--- src/rtl/mips_pkg.sv ---
// mips_pkg: opcode, forward-select and nop constants shared by the MIPS pipeline stages.
package mips_pkg;
    localparam logic [5:0]  OP_BEQ  = 6'b000100;
    localparam logic [5:0]  OP_BNE  = 6'b000101;
    localparam logic [1:0]  FWD_RF  = 2'b00;
    localparam logic [1:0]  FWD_WB  = 2'b01;
    localparam logic [1:0]  FWD_MEM = 2'b10;
    localparam logic [31:0] NOP     = 32'h0;

    // A producer writing $0 never creates a dependency.
    function automatic logic reg_hit(logic [4:0] rd, logic [4:0] rs, logic [4:0] rt);
        return rd != 5'd0 && (rd == rs || rd == rt);
    endfunction
endpackage

--- src/rtl/id_branch_stage_if.sv ---
// id_branch_stage_if: pipeline-side signals of the ID branch/hazard stage.
interface id_branch_stage_if #(
    parameter int DW    = 32,
    parameter int CNT_W = 32
);
    logic [DW-1:0]    instr_if, pcplus4_if, rd1_id, rd2_id, alu_out_mem, result_wb;
    logic [1:0]       forwarda, forwardb;
    logic             RegWriteEX, MemReadEX, MemReadMEM;
    logic [4:0]       writeregEX, writeregMEM;
    logic [DW-1:0]    instr_id, pcplus4_id, branch_target;
    logic             beqID, bneID, pc_write, ifid_write, idex_bubble, pcsrc;
    logic [CNT_W-1:0] stall_cnt, flush_cnt;

    modport master (
        output instr_if, pcplus4_if, rd1_id, rd2_id, alu_out_mem, result_wb,
               forwarda, forwardb, RegWriteEX, MemReadEX, MemReadMEM, writeregEX, writeregMEM,
        input  instr_id, pcplus4_id, branch_target, beqID, bneID, pc_write, ifid_write,
               idex_bubble, pcsrc, stall_cnt, flush_cnt
    );

    modport slave (
        input  instr_if, pcplus4_if, rd1_id, rd2_id, alu_out_mem, result_wb,
               forwarda, forwardb, RegWriteEX, MemReadEX, MemReadMEM, writeregEX, writeregMEM,
        output instr_id, pcplus4_id, branch_target, beqID, bneID, pc_write, ifid_write,
               idex_bubble, pcsrc, stall_cnt, flush_cnt
    );
endinterface

--- src/rtl/id_branch_stage_sat_counter.sv ---
// sat_counter: event counter that sticks at all-ones instead of wrapping.
module sat_counter #(
    parameter int CNT_W = 32
) (
    input  logic             clk,
    input  logic             reset,
    input  logic             inc,
    output logic [CNT_W-1:0] count
);
    logic [CNT_W-1:0] r_count;

    always_ff @(posedge clk) begin
        if (reset)
            r_count <= '0;
        else if (inc && r_count != '1)
            r_count <= r_count + CNT_W'(1);
    end

    assign count = r_count;
endmodule

--- src/rtl/id_branch_stage.sv ---
// id_branch_stage: IF/ID register, ID-stage beq/bne resolution and load-use/branch hazard control.
// A taken branch squashes its single delay slot; stalls and flushes are counted.
module id_branch_stage
    import mips_pkg::*;
#(
    parameter int DW    = 32,
    parameter int CNT_W = 32
) (
    input  logic             clk,
    input  logic             reset,
    id_branch_stage_if.slave bus
);
    logic [DW-1:0]    r_instr_id, r_pcplus4_id, w_op_a, w_op_b;
    logic [4:0]       w_rs, w_rt;
    logic [15:0]      w_imm;
    logic             w_beq, w_bne, w_br, w_taken;
    logic             w_loaduse, w_br_ex, w_br_mem, w_stall, w_pcsrc;
    logic [CNT_W-1:0] w_stall_cnt, w_flush_cnt;

    assign w_rs  = r_instr_id[25:21];
    assign w_rt  = r_instr_id[20:16];
    assign w_imm = r_instr_id[15:0];
    assign w_beq = r_instr_id[31:26] == OP_BEQ;
    assign w_bne = r_instr_id[31:26] == OP_BNE;
    assign w_br  = w_beq | w_bne;

    // Select 2'b11 is unused and falls back to the register file.
    assign w_op_a = bus.forwarda == FWD_WB  ? bus.result_wb :
                    bus.forwarda == FWD_MEM ? bus.alu_out_mem : bus.rd1_id;
    assign w_op_b = bus.forwardb == FWD_WB  ? bus.result_wb :
                    bus.forwardb == FWD_MEM ? bus.alu_out_mem : bus.rd2_id;
    assign w_taken = w_beq ? w_op_a == w_op_b : w_op_a != w_op_b;

    // A branch compares in ID, so it must also wait for ALU results in EX and loads in MEM.
    assign w_loaduse = bus.MemReadEX & reg_hit(bus.writeregEX, w_rs, w_rt);
    assign w_br_ex   = w_br & bus.RegWriteEX & reg_hit(bus.writeregEX, w_rs, w_rt);
    assign w_br_mem  = w_br & bus.MemReadMEM & reg_hit(bus.writeregMEM, w_rs, w_rt);
    assign w_stall   = w_loaduse | w_br_ex | w_br_mem;
    assign w_pcsrc   = w_br & w_taken & ~w_stall;

    always_ff @(posedge clk) begin
        if (reset) begin
            r_instr_id   <= NOP[DW-1:0];
            r_pcplus4_id <= '0;
        end else if (w_pcsrc) begin
            r_instr_id   <= NOP[DW-1:0];
            r_pcplus4_id <= bus.pcplus4_if;
        end else if (!w_stall) begin
            r_instr_id   <= bus.instr_if;
            r_pcplus4_id <= bus.pcplus4_if;
        end
    end

    sat_counter #(.CNT_W(CNT_W)) u_stall_cnt (
        .clk   (clk),
        .reset (reset),
        .inc   (w_stall),
        .count (w_stall_cnt)
    );

    sat_counter #(.CNT_W(CNT_W)) u_flush_cnt (
        .clk   (clk),
        .reset (reset),
        .inc   (w_pcsrc),
        .count (w_flush_cnt)
    );

    assign bus.instr_id      = r_instr_id;
    assign bus.pcplus4_id    = r_pcplus4_id;
    assign bus.beqID         = w_beq;
    assign bus.bneID         = w_bne;
    assign bus.pc_write      = ~w_stall;
    assign bus.ifid_write    = ~w_stall;
    assign bus.idex_bubble   = w_stall;
    assign bus.pcsrc         = w_pcsrc;
    assign bus.branch_target = r_pcplus4_id + {{(DW-18){w_imm[15]}}, w_imm, 2'b00};
    assign bus.stall_cnt     = w_stall_cnt;
    assign bus.flush_cnt     = w_flush_cnt;
endmodule

--- src/flat_wrapper.sv ---
// flat-port wrapper written by rule: the top's interface ports become plain ports
module id_branch_stage_flat import mips_pkg::*;
#(
    parameter int DW    = 32,
    parameter int CNT_W = 32
)
  (clk, reset, bus_instr_if, bus_pcplus4_if, bus_rd1_id, bus_rd2_id, bus_alu_out_mem, bus_result_wb, bus_forwarda, bus_forwardb, bus_RegWriteEX, bus_MemReadEX, bus_MemReadMEM, bus_writeregEX, bus_writeregMEM, bus_instr_id, bus_pcplus4_id, bus_branch_target, bus_beqID, bus_bneID, bus_pc_write, bus_ifid_write, bus_idex_bubble, bus_pcsrc, bus_stall_cnt, bus_flush_cnt);
  id_branch_stage_if #(.DW(DW), .CNT_W(CNT_W)) bus_i ();
  input  logic clk;
  input  logic reset;
  input wire logic [$bits(bus_i.instr_if)-1:0] bus_instr_if;
  input wire logic [$bits(bus_i.pcplus4_if)-1:0] bus_pcplus4_if;
  input wire logic [$bits(bus_i.rd1_id)-1:0] bus_rd1_id;
  input wire logic [$bits(bus_i.rd2_id)-1:0] bus_rd2_id;
  input wire logic [$bits(bus_i.alu_out_mem)-1:0] bus_alu_out_mem;
  input wire logic [$bits(bus_i.result_wb)-1:0] bus_result_wb;
  input wire logic [$bits(bus_i.forwarda)-1:0] bus_forwarda;
  input wire logic [$bits(bus_i.forwardb)-1:0] bus_forwardb;
  input wire logic [$bits(bus_i.RegWriteEX)-1:0] bus_RegWriteEX;
  input wire logic [$bits(bus_i.MemReadEX)-1:0] bus_MemReadEX;
  input wire logic [$bits(bus_i.MemReadMEM)-1:0] bus_MemReadMEM;
  input wire logic [$bits(bus_i.writeregEX)-1:0] bus_writeregEX;
  input wire logic [$bits(bus_i.writeregMEM)-1:0] bus_writeregMEM;
  output wire logic [$bits(bus_i.instr_id)-1:0] bus_instr_id;
  output wire logic [$bits(bus_i.pcplus4_id)-1:0] bus_pcplus4_id;
  output wire logic [$bits(bus_i.branch_target)-1:0] bus_branch_target;
  output wire logic [$bits(bus_i.beqID)-1:0] bus_beqID;
  output wire logic [$bits(bus_i.bneID)-1:0] bus_bneID;
  output wire logic [$bits(bus_i.pc_write)-1:0] bus_pc_write;
  output wire logic [$bits(bus_i.ifid_write)-1:0] bus_ifid_write;
  output wire logic [$bits(bus_i.idex_bubble)-1:0] bus_idex_bubble;
  output wire logic [$bits(bus_i.pcsrc)-1:0] bus_pcsrc;
  output wire logic [$bits(bus_i.stall_cnt)-1:0] bus_stall_cnt;
  output wire logic [$bits(bus_i.flush_cnt)-1:0] bus_flush_cnt;
  assign bus_i.instr_if = bus_instr_if;
  assign bus_i.pcplus4_if = bus_pcplus4_if;
  assign bus_i.rd1_id = bus_rd1_id;
  assign bus_i.rd2_id = bus_rd2_id;
  assign bus_i.alu_out_mem = bus_alu_out_mem;
  assign bus_i.result_wb = bus_result_wb;
  assign bus_i.forwarda = bus_forwarda;
  assign bus_i.forwardb = bus_forwardb;
  assign bus_i.RegWriteEX = bus_RegWriteEX;
  assign bus_i.MemReadEX = bus_MemReadEX;
  assign bus_i.MemReadMEM = bus_MemReadMEM;
  assign bus_i.writeregEX = bus_writeregEX;
  assign bus_i.writeregMEM = bus_writeregMEM;
  assign bus_instr_id = bus_i.instr_id;
  assign bus_pcplus4_id = bus_i.pcplus4_id;
  assign bus_branch_target = bus_i.branch_target;
  assign bus_beqID = bus_i.beqID;
  assign bus_bneID = bus_i.bneID;
  assign bus_pc_write = bus_i.pc_write;
  assign bus_ifid_write = bus_i.ifid_write;
  assign bus_idex_bubble = bus_i.idex_bubble;
  assign bus_pcsrc = bus_i.pcsrc;
  assign bus_stall_cnt = bus_i.stall_cnt;
  assign bus_flush_cnt = bus_i.flush_cnt;
  id_branch_stage #(.DW(DW), .CNT_W(CNT_W)) u_core (.clk(clk), .reset(reset), .bus(bus_i));
endmodule
--- config.mk ---
export PLATFORM = asap7
export DESIGN_NAME = id_branch_stage_flat
export DESIGN_NICKNAME = d
export VERILOG_FILES = /design/src/rtl/mips_pkg.sv /design/src/rtl/id_branch_stage_if.sv /design/src/rtl/id_branch_stage_sat_counter.sv /design/src/rtl/id_branch_stage.sv /design/src/flat_wrapper.sv
export SDC_FILE = /design/constraint.sdc
export NUM_CORES = 1
export LEC_CHECK = 0
export BUFFER_PORTS_ARGS = -buffer_cell BUFx4_ASAP7_75t_R
export CAP_MARGIN = 20
export CORE_MARGIN = 2
export CORE_UTILIZATION = 40
export CORNER = BC
export CTS_CLUSTER_DIAMETER = 10
export CTS_CLUSTER_SIZE = 14
export DETAILED_ROUTE_END_ITERATION = 7
export GPL_ROUTABILITY_DRIVEN = 1
export PLACE_DENSITY_LB_ADDON = 0.08
export SLEW_MARGIN = 20
export SYNTH_ARGS = -nofsm -noshare
export SYNTH_HDL_FRONTEND = slang
export SYNTH_HIERARCHICAL = 1
export SYNTH_MINIMUM_KEEP_SIZE = 0
export SYNTH_SLANG_ARGS = --single-unit
--- constraint.sdc ---
# times in ps, capacitances in fF
create_clock -name clk -period 865 [get_ports clk]
set_input_delay 43.25 -clock clk [delete_from_list [all_inputs] [get_ports clk]]
set_output_delay 43.25 -clock clk [all_outputs]
set_load 1 [all_outputs]
Word-level counts from Yosys, hierarchy flattened --
Cells that the tools add are included. Widths: inputs -> output; s select.
Cells by class: reductions and logical operators 9, multiplexer cells 7, $add $sub $neg 3, bitwise gates (word level) 11, equality and inequality tests 15
Operators by type and width (number):
- $mux 32 | 6
- $add 32x1->32 const B | 2
- $ne 32x32->1 const B | 2
- $add 32x32->32 | 1
- $eq 32x32->1 | 1
- $ne 32x32->1 | 1
- $eq 5x5->1 | 4
- $eq 6x3->1 const B | 2
- $reduce_bool 5->1 | 2
- $and 1x1->1 | 7
- $eq 2x1->1 const B | 2
- $eq 2x2->1 const B | 2
- $logic_and 1x1->1 | 4
- $or 1x1->1 | 3
- $logic_or 1x1->1 | 2
- $ne 2x2->1 const B | 1
- $reduce_or 2->1 | 1
- $mux 1 | 1
- $not 1->1 | 1
Word-level totals: bits in registers 128, input port bits 211, word-level logic and storage cells 49

Logic depth before layout (Yosys ltp) --
word-level depth 9, gate-level depth with buffers 15, depth with buffers taken out 12

Hierarchy --
Netlist, hierarchy kept.
Modules (own cells, without submodules):
- id_branch_stage | cells each 1074, times used 1, seq. area each 18.662 um^2, area an instance 116.669 um^2
- sat_counter | cells each 198, times used 2, seq. area each 9.331 um^2, area an instance 24.903 um^2

Least setup slack after synthesis --
Ideal clock, no wire load.
path type input port to flip-flop, start input port bus_forwarda[1], end register u_core.u_flush_cnt.r_count[20] (netlist: u_core/u_flush_cnt/count[20]), stages 15, path slack 471.9 ps, buffers on the path 3, setup time 10.1 ps, required time 854.9 ps, arrival time 383.0 ps, path through BUFx6f -> BUFx6f -> NAND2x1 -> OA211x2 -> OR4x1 -> AO22x1 -> OR5x1 -> OR4x1 -> XNOR2x2 -> BUFx4f -> NOR2x1 -> AND5x1 -> OAI21x1 -> OR3x1 -> OA211x2
Between the ends: word-level cells in the longest chain between the ends 8
Ends and longest elaborated chain:
- start, declared | RTL line flat_wrapper.sv:17 | input wire logic [$bits(bus_i.forwarda)-1:0] bus_forwarda;
- $eq 2x2->1 | RTL line id_branch_stage.sv:29 | bus.forwarda == FWD_MEM ? bus.alu_out_mem : bus.rd1_id;
- $mux 32 | RTL line id_branch_stage.sv:29
- $mux 32 (*) | RTL line id_branch_stage.sv:28 | assign w_op_a = bus.forwarda == FWD_WB ? bus.result_wb :
- $ne 32x32->1 / $eq 32x32->1 (equally long branches) | RTL line id_branch_stage.sv:32 | assign w_taken = w_beq ? w_op_a == w_op_b : w_op_a != w_op_b;
- $mux 1 (*) | RTL line id_branch_stage.sv:32
- $and 1x1->1 (*) (2 in a row) | RTL line id_branch_stage.sv:39 | assign w_pcsrc = w_br & w_taken & ~w_stall;
- net bus_pcsrc | RTL line flat_wrapper.sv:32 | output wire logic [$bits(bus_i.pcsrc)-1:0] bus_pcsrc;
- $logic_and 1x1->1 (*) | RTL line id_branch_stage_sat_counter.sv:15 | else if (inc && r_count != '1)
- end signal, assigned | RTL line id_branch_stage_sat_counter.sv:16 | r_count <= r_count + CNT_W'(1);
- end, declared | RTL line id_branch_stage_sat_counter.sv:10 | logic [CNT_W-1:0] r_count;
The timed path passes the listed nets; every way through them passes the cells marked *. A chain may end at the register's enable or synchronous reset.

Worst setup path after layout --
start input port bus_forwardb[1], end output port bus_pcsrc
Between the ends: word-level cells in the longest chain between the ends 7
Ends and longest elaborated chain:
- start, declared | RTL line flat_wrapper.sv:18 | input wire logic [$bits(bus_i.forwardb)-1:0] bus_forwardb;
- $eq 2x2->1 | RTL line id_branch_stage.sv:31 | bus.forwardb == FWD_MEM ? bus.alu_out_mem : bus.rd2_id;
- $mux 32 | RTL line id_branch_stage.sv:31
- $mux 32 (*) | RTL line id_branch_stage.sv:30 | assign w_op_b = bus.forwardb == FWD_WB ? bus.result_wb :
- $ne 32x32->1 / $eq 32x32->1 (equally long branches) | RTL line id_branch_stage.sv:32
- $mux 1 (*) | RTL line id_branch_stage.sv:32
- $and 1x1->1 (*) (2 in a row) | RTL line id_branch_stage.sv:39
- end, declared | RTL line flat_wrapper.sv:32
Mark *: on every way between the ends. The rest lies on a longest branch, timed or not.

==> flow_metrics.py <==
metrics = {
    "outcome": {
        "status": "complete, no violations",
    },
    "cells_and_area": {
        "instances_no_fill": 1936,
        "fillers": 2260,
        "antenna_cells": 0,
        "fin_area_sq_um": 209,
        "drive_gt1_frac": 0.496,
        "synthToLayoutAreaGrowth_pct": 25.6,
        "layout.nets": 1987,
    },
    "detailed_routing": {
        "wire_per_inst_um": 2.70,
        "num_vias": 14600,
        "dr.pass1.iters": 4,
        "antenna_left": 0,
        "drc": 0,
        "via_per_inst": 7.56,
        "m4_length_um": 721,
        "initialDrtViolationCount": 345,
        "drt-m2-wl_mm": 1.92,
        "wl_m3_mm": 2.27,
        "wl_mm": 5.23,
    },
    "die": {
        "die-area_sq_um": 595,
        "coreArea_sq_um": 406,
        "io_pins": 377,
        "die_y_um": 24.4,
        "num_rows": 74,
        "dieWidth_um": 24.4,
        "start_util": 0.410,
    },
    "yosys": {
        "synth_top_cell_by_area": "DFFHQNx1",
        "ys_top_cells_by_area": "DFFHQNx1, OA211x2, NAND2x1",
        "yosysUniqueCellTypes": 39,
        "async_reset_ff_frac": 0,
        "ys.flop_type": "DFFHQNx1",
        "ys_ff_latch": 128,
        "ys_seq_area_frac": 0.224,
        "synthCells": 1470,
        "syn-cell-area_sq_um": 166,
        "synth_top_area_share": 0.224,
        "synth_area_per_cell_sq_um": 0.113,
        "yosysWarningCount": 35,
        "synthesis.nets": 1682,
    },
    "grt": {
        "grt_pass1_wl_mm": 7.68,
        "grt_max_degree": 129,
        "grt_pass1_vias": 13400,
        "grt_overflow": 0,
        "grtUsageTotal": 0.102,
    },
    "power": {
        "sequentialPowerShare": 0.298,
        "peakVddDrop_mv": 1.84,
        "intPower_mw": 0.612,
        "power.leakage_nw": 143,
        "swShare": 0.270,
        "pwr-share-clk": 0.373,
        "power_density_nw_per_um2": 4010,
        "total_power_mw": 0.838,
        "switchingPower_mw": 0.226,
        "power_frac_comb": 0.330,
    },
    "clock_network": {
        "root_buffer": "BUFx4",
        "cts_made_buffers": 17,
        "cts_tree": "built",
        "cts_max_level": 4,
        "clkTransAtPathRegs_ps": 11,
        "cts_num_sinks": 128,
        "clock_latency_ps": 66,
        "clockBufferDepth": 2,
    },
    "timing": {
        "clock_skew_ps": 7.74,
        "setup_ws_ps": 328,
        "final_max_slew_viol_count": 0,
        "max_slew_margin": 0.0345,
        "finalCritPeriodShare": 0.621,
        "fin_tns_setup_ps": 0,
        "rsz0062_at_grt": "false",
        "worst_slew_pin_slew_ps": 309,
        "fin_crit_ps": 537,
        "hold_violations": 0,
        "fmax_ghz": 1.86,
        "setup_viol": 0,
    },
    "critical_path": {
        "slowest_delay_ps": 68,
        "cpLargestDelayFamily": "simple AND/OR/NAND/NOR gates",
        "arrival_ps": 494,
        "cp.depth": 9,
        "cp_max_fo": 128,
        "path_class": "in2out",
        "cp.buffers_inverters": 2,
        "endpoint_kind": "output pin",
        "critPathRequiredTime_ps": 822,
        "reg2reg_depth": 8,
        "critPathSlowestCell": "OA211x2",
        "cp-start-kind": "input port",
        "path_cells": "BUFx4, OA211x2, OR4x1, AO22x1, OR5x1, OR4x1, XNOR2x2, NOR2x1, BUFx4",
    },
    "placement": {
        "portBuffers": 376,
        "gp_congestion": 0.578,
        "hpwl_mm": 4.17,
        "dp_slack_ps": 310,
        "placedCellCount": 1901,
        "postPlaceCellArea_sq_um": 201,
    },
    "hold_path": {
        "hold_class": "in2reg",
        "whs_path_depth": 2,
    },
    "job": {
        "cap_viol_max_count": 0,
    },
}
-- registers in the layout, summed over array words and instances, names as in the netlist --
register	flops
u_core/bus.pcplus4_id	32
u_core/bus.instr_id	32
u_core/u_stall_cnt/count	32
u_core/u_flush_cnt/count	32
-- path summary, 6_finish.rpt --
kind,from,endpoint,slack (ps)
setup / recovery,bus_forwardb[1],bus_pcsrc,328
hold / removal,reset,u_core/u_stall_cnt/count[31],10
setup reg to reg,u_core/bus.instr_id[17],u_core/bus.instr_id[18],448
hold reg to reg,u_core/u_stall_cnt/count[31],u_core/u_stall_cnt/count[31],37
-- timing repair --
action / CTS / global route
gates resized for setup: 0 / 0
hold buffers: 1 / 0
setup buffers: 0 / 0
endpoints found under the hold margin: 1 / 0
-- layout by cell type, fill, tap and decap left out, types with 2 or more instances in the layout --
| master | n |
|---|---|
| INVx3 | 2 |
| AND3x1 | 28 |
| OR4x1 | 78 |
| AOI221x1 | 10 |
| OR3x2 | 2 |
| INVx1 | 240 |
| OR5x1 | 23 |
| OA21x2 | 59 |
| NOR2x1 | 38 |
| AO21x1 | 65 |
| AO22x1 | 15 |
| OAI22x1 | 27 |
| BUFx2 | 2 |
| AOI211x1 | 14 |
| OR3x1 | 41 |
| NAND2x1 | 135 |
| AND2x2 | 16 |
| BUFx10 | 16 |
| XNOR2x2 | 44 |
| BUFx4 | 377 |
| OAI21x1 | 16 |
| OA22x2 | 2 |
| AND4x1 | 17 |
| OR2x2 | 91 |
| BUFx3 | 3 |
| OA211x2 | 196 |
| DFFHQNx1 | 128 |
| AND5x1 | 8 |
| BUFx4f | 3 |
| BUFx16f | 2 |
| OA31x2 | 2 |
| XOR2x2 | 41 |
| MAJx2 | 14 |
| OR4x2 | 2 |
| NAND3x1 | 4 |
| NOR3x1 | 6 |
| AOI21x1 | 5 |
| BUFx24 | 5 |
| AO211x2 | 2 |
-- worst register-to-register path, delay by kind of cell (launching register included) --
| family | cells | stage delay, ps |
|---|---|---|
| DFF | 1 | 47 |
| AOI/OAI and AO/OA | 4 | 157 |
| buffers and inverters | 2 | 145 |
| xor gates and xnor gates | 1 | 29 |
| and+or+nand+nor | 1 | 32 |
-- power groups by stage --
stage / combinational (mW) / sequential, mW / clock (mW)
4_1_cts: 0.277 / 0.250 / 0.316
2_1_floorplan: 0.189 / 0.250 / 0
3_3_place_gp: 0.276 / 0.256 / 0
5_1_grt: 0.288 / 0.250 / 0.325
3_5_place_dp: 0.277 / 0.256 / 0
6_report: 0.276 / 0.250 / 0.312
-- kinds of logic after synthesis --
family	count (synthesis)	synth area share
DFF	128	0.224
and+or+nand+nor	489	0.276
AOI/OAI and AO/OA	416	0.294
xor gates and xnor gates	85	0.0819
adders and majority gates	15	0.0123
buffers and inverters	337	0.112
-- through the flow --
stage,hold slack (ps),util
2_1_floorplan,35.7,-
3_3_place_gp,36.9,0.496
3_5_place_dp,37.3,0.496
4_1_cts,9.38,0.514
5_1_grt,5.66,0.515
6_report,10.1,0.515
-- per-layer routing --
metal	track usage	vias up	share of wire
M2	0.211	7735	0.37
M3	0.187	897	0.43
M5	0.0372	0	0.061
M7	0	-	0
M4	0.0679	229	0.14
M6	0	0	0
M1	-	5773	-
-- Yosys cell counts, types with 10 or more instances --
| cell type | n |
|---|---|
| AND3x1 | 28 |
| INVx1 | 241 |
| NAND2x1 | 135 |
| OA21x2 | 59 |
| OR3x1 | 41 |
| DFFHQNx1 | 128 |
| OAI22x1 | 27 |
| AOI211x1 | 14 |
| XNOR2x2 | 44 |
| BUFx3 | 11 |
| NOR2x1 | 38 |
| AND2x2 | 16 |
| BUFx2 | 71 |
| AO22x1 | 15 |
| OR4x1 | 78 |
| AOI221x1 | 10 |
| OA211x2 | 196 |
| AO21x1 | 65 |
| AND4x1 | 17 |
| OR2x2 | 91 |
| OAI21x1 | 16 |
| OR5x1 | 23 |
| XOR2x2 | 41 |
| MAJx2 | 14 |
-- cell type report --
cell class                 instances  area (sq um)  area share
multi-input combinational       1005           111       0.529
timing repair buffer             382          39.4       0.188
sequential                       128          37.3       0.179
inverter                         241          10.6      0.0505
clock buffer                      27          6.21      0.0297
tap                              148          4.32      0.0206
clock inverter                     5         0.685     0.00328
Power figures use the tool's default switching activity.
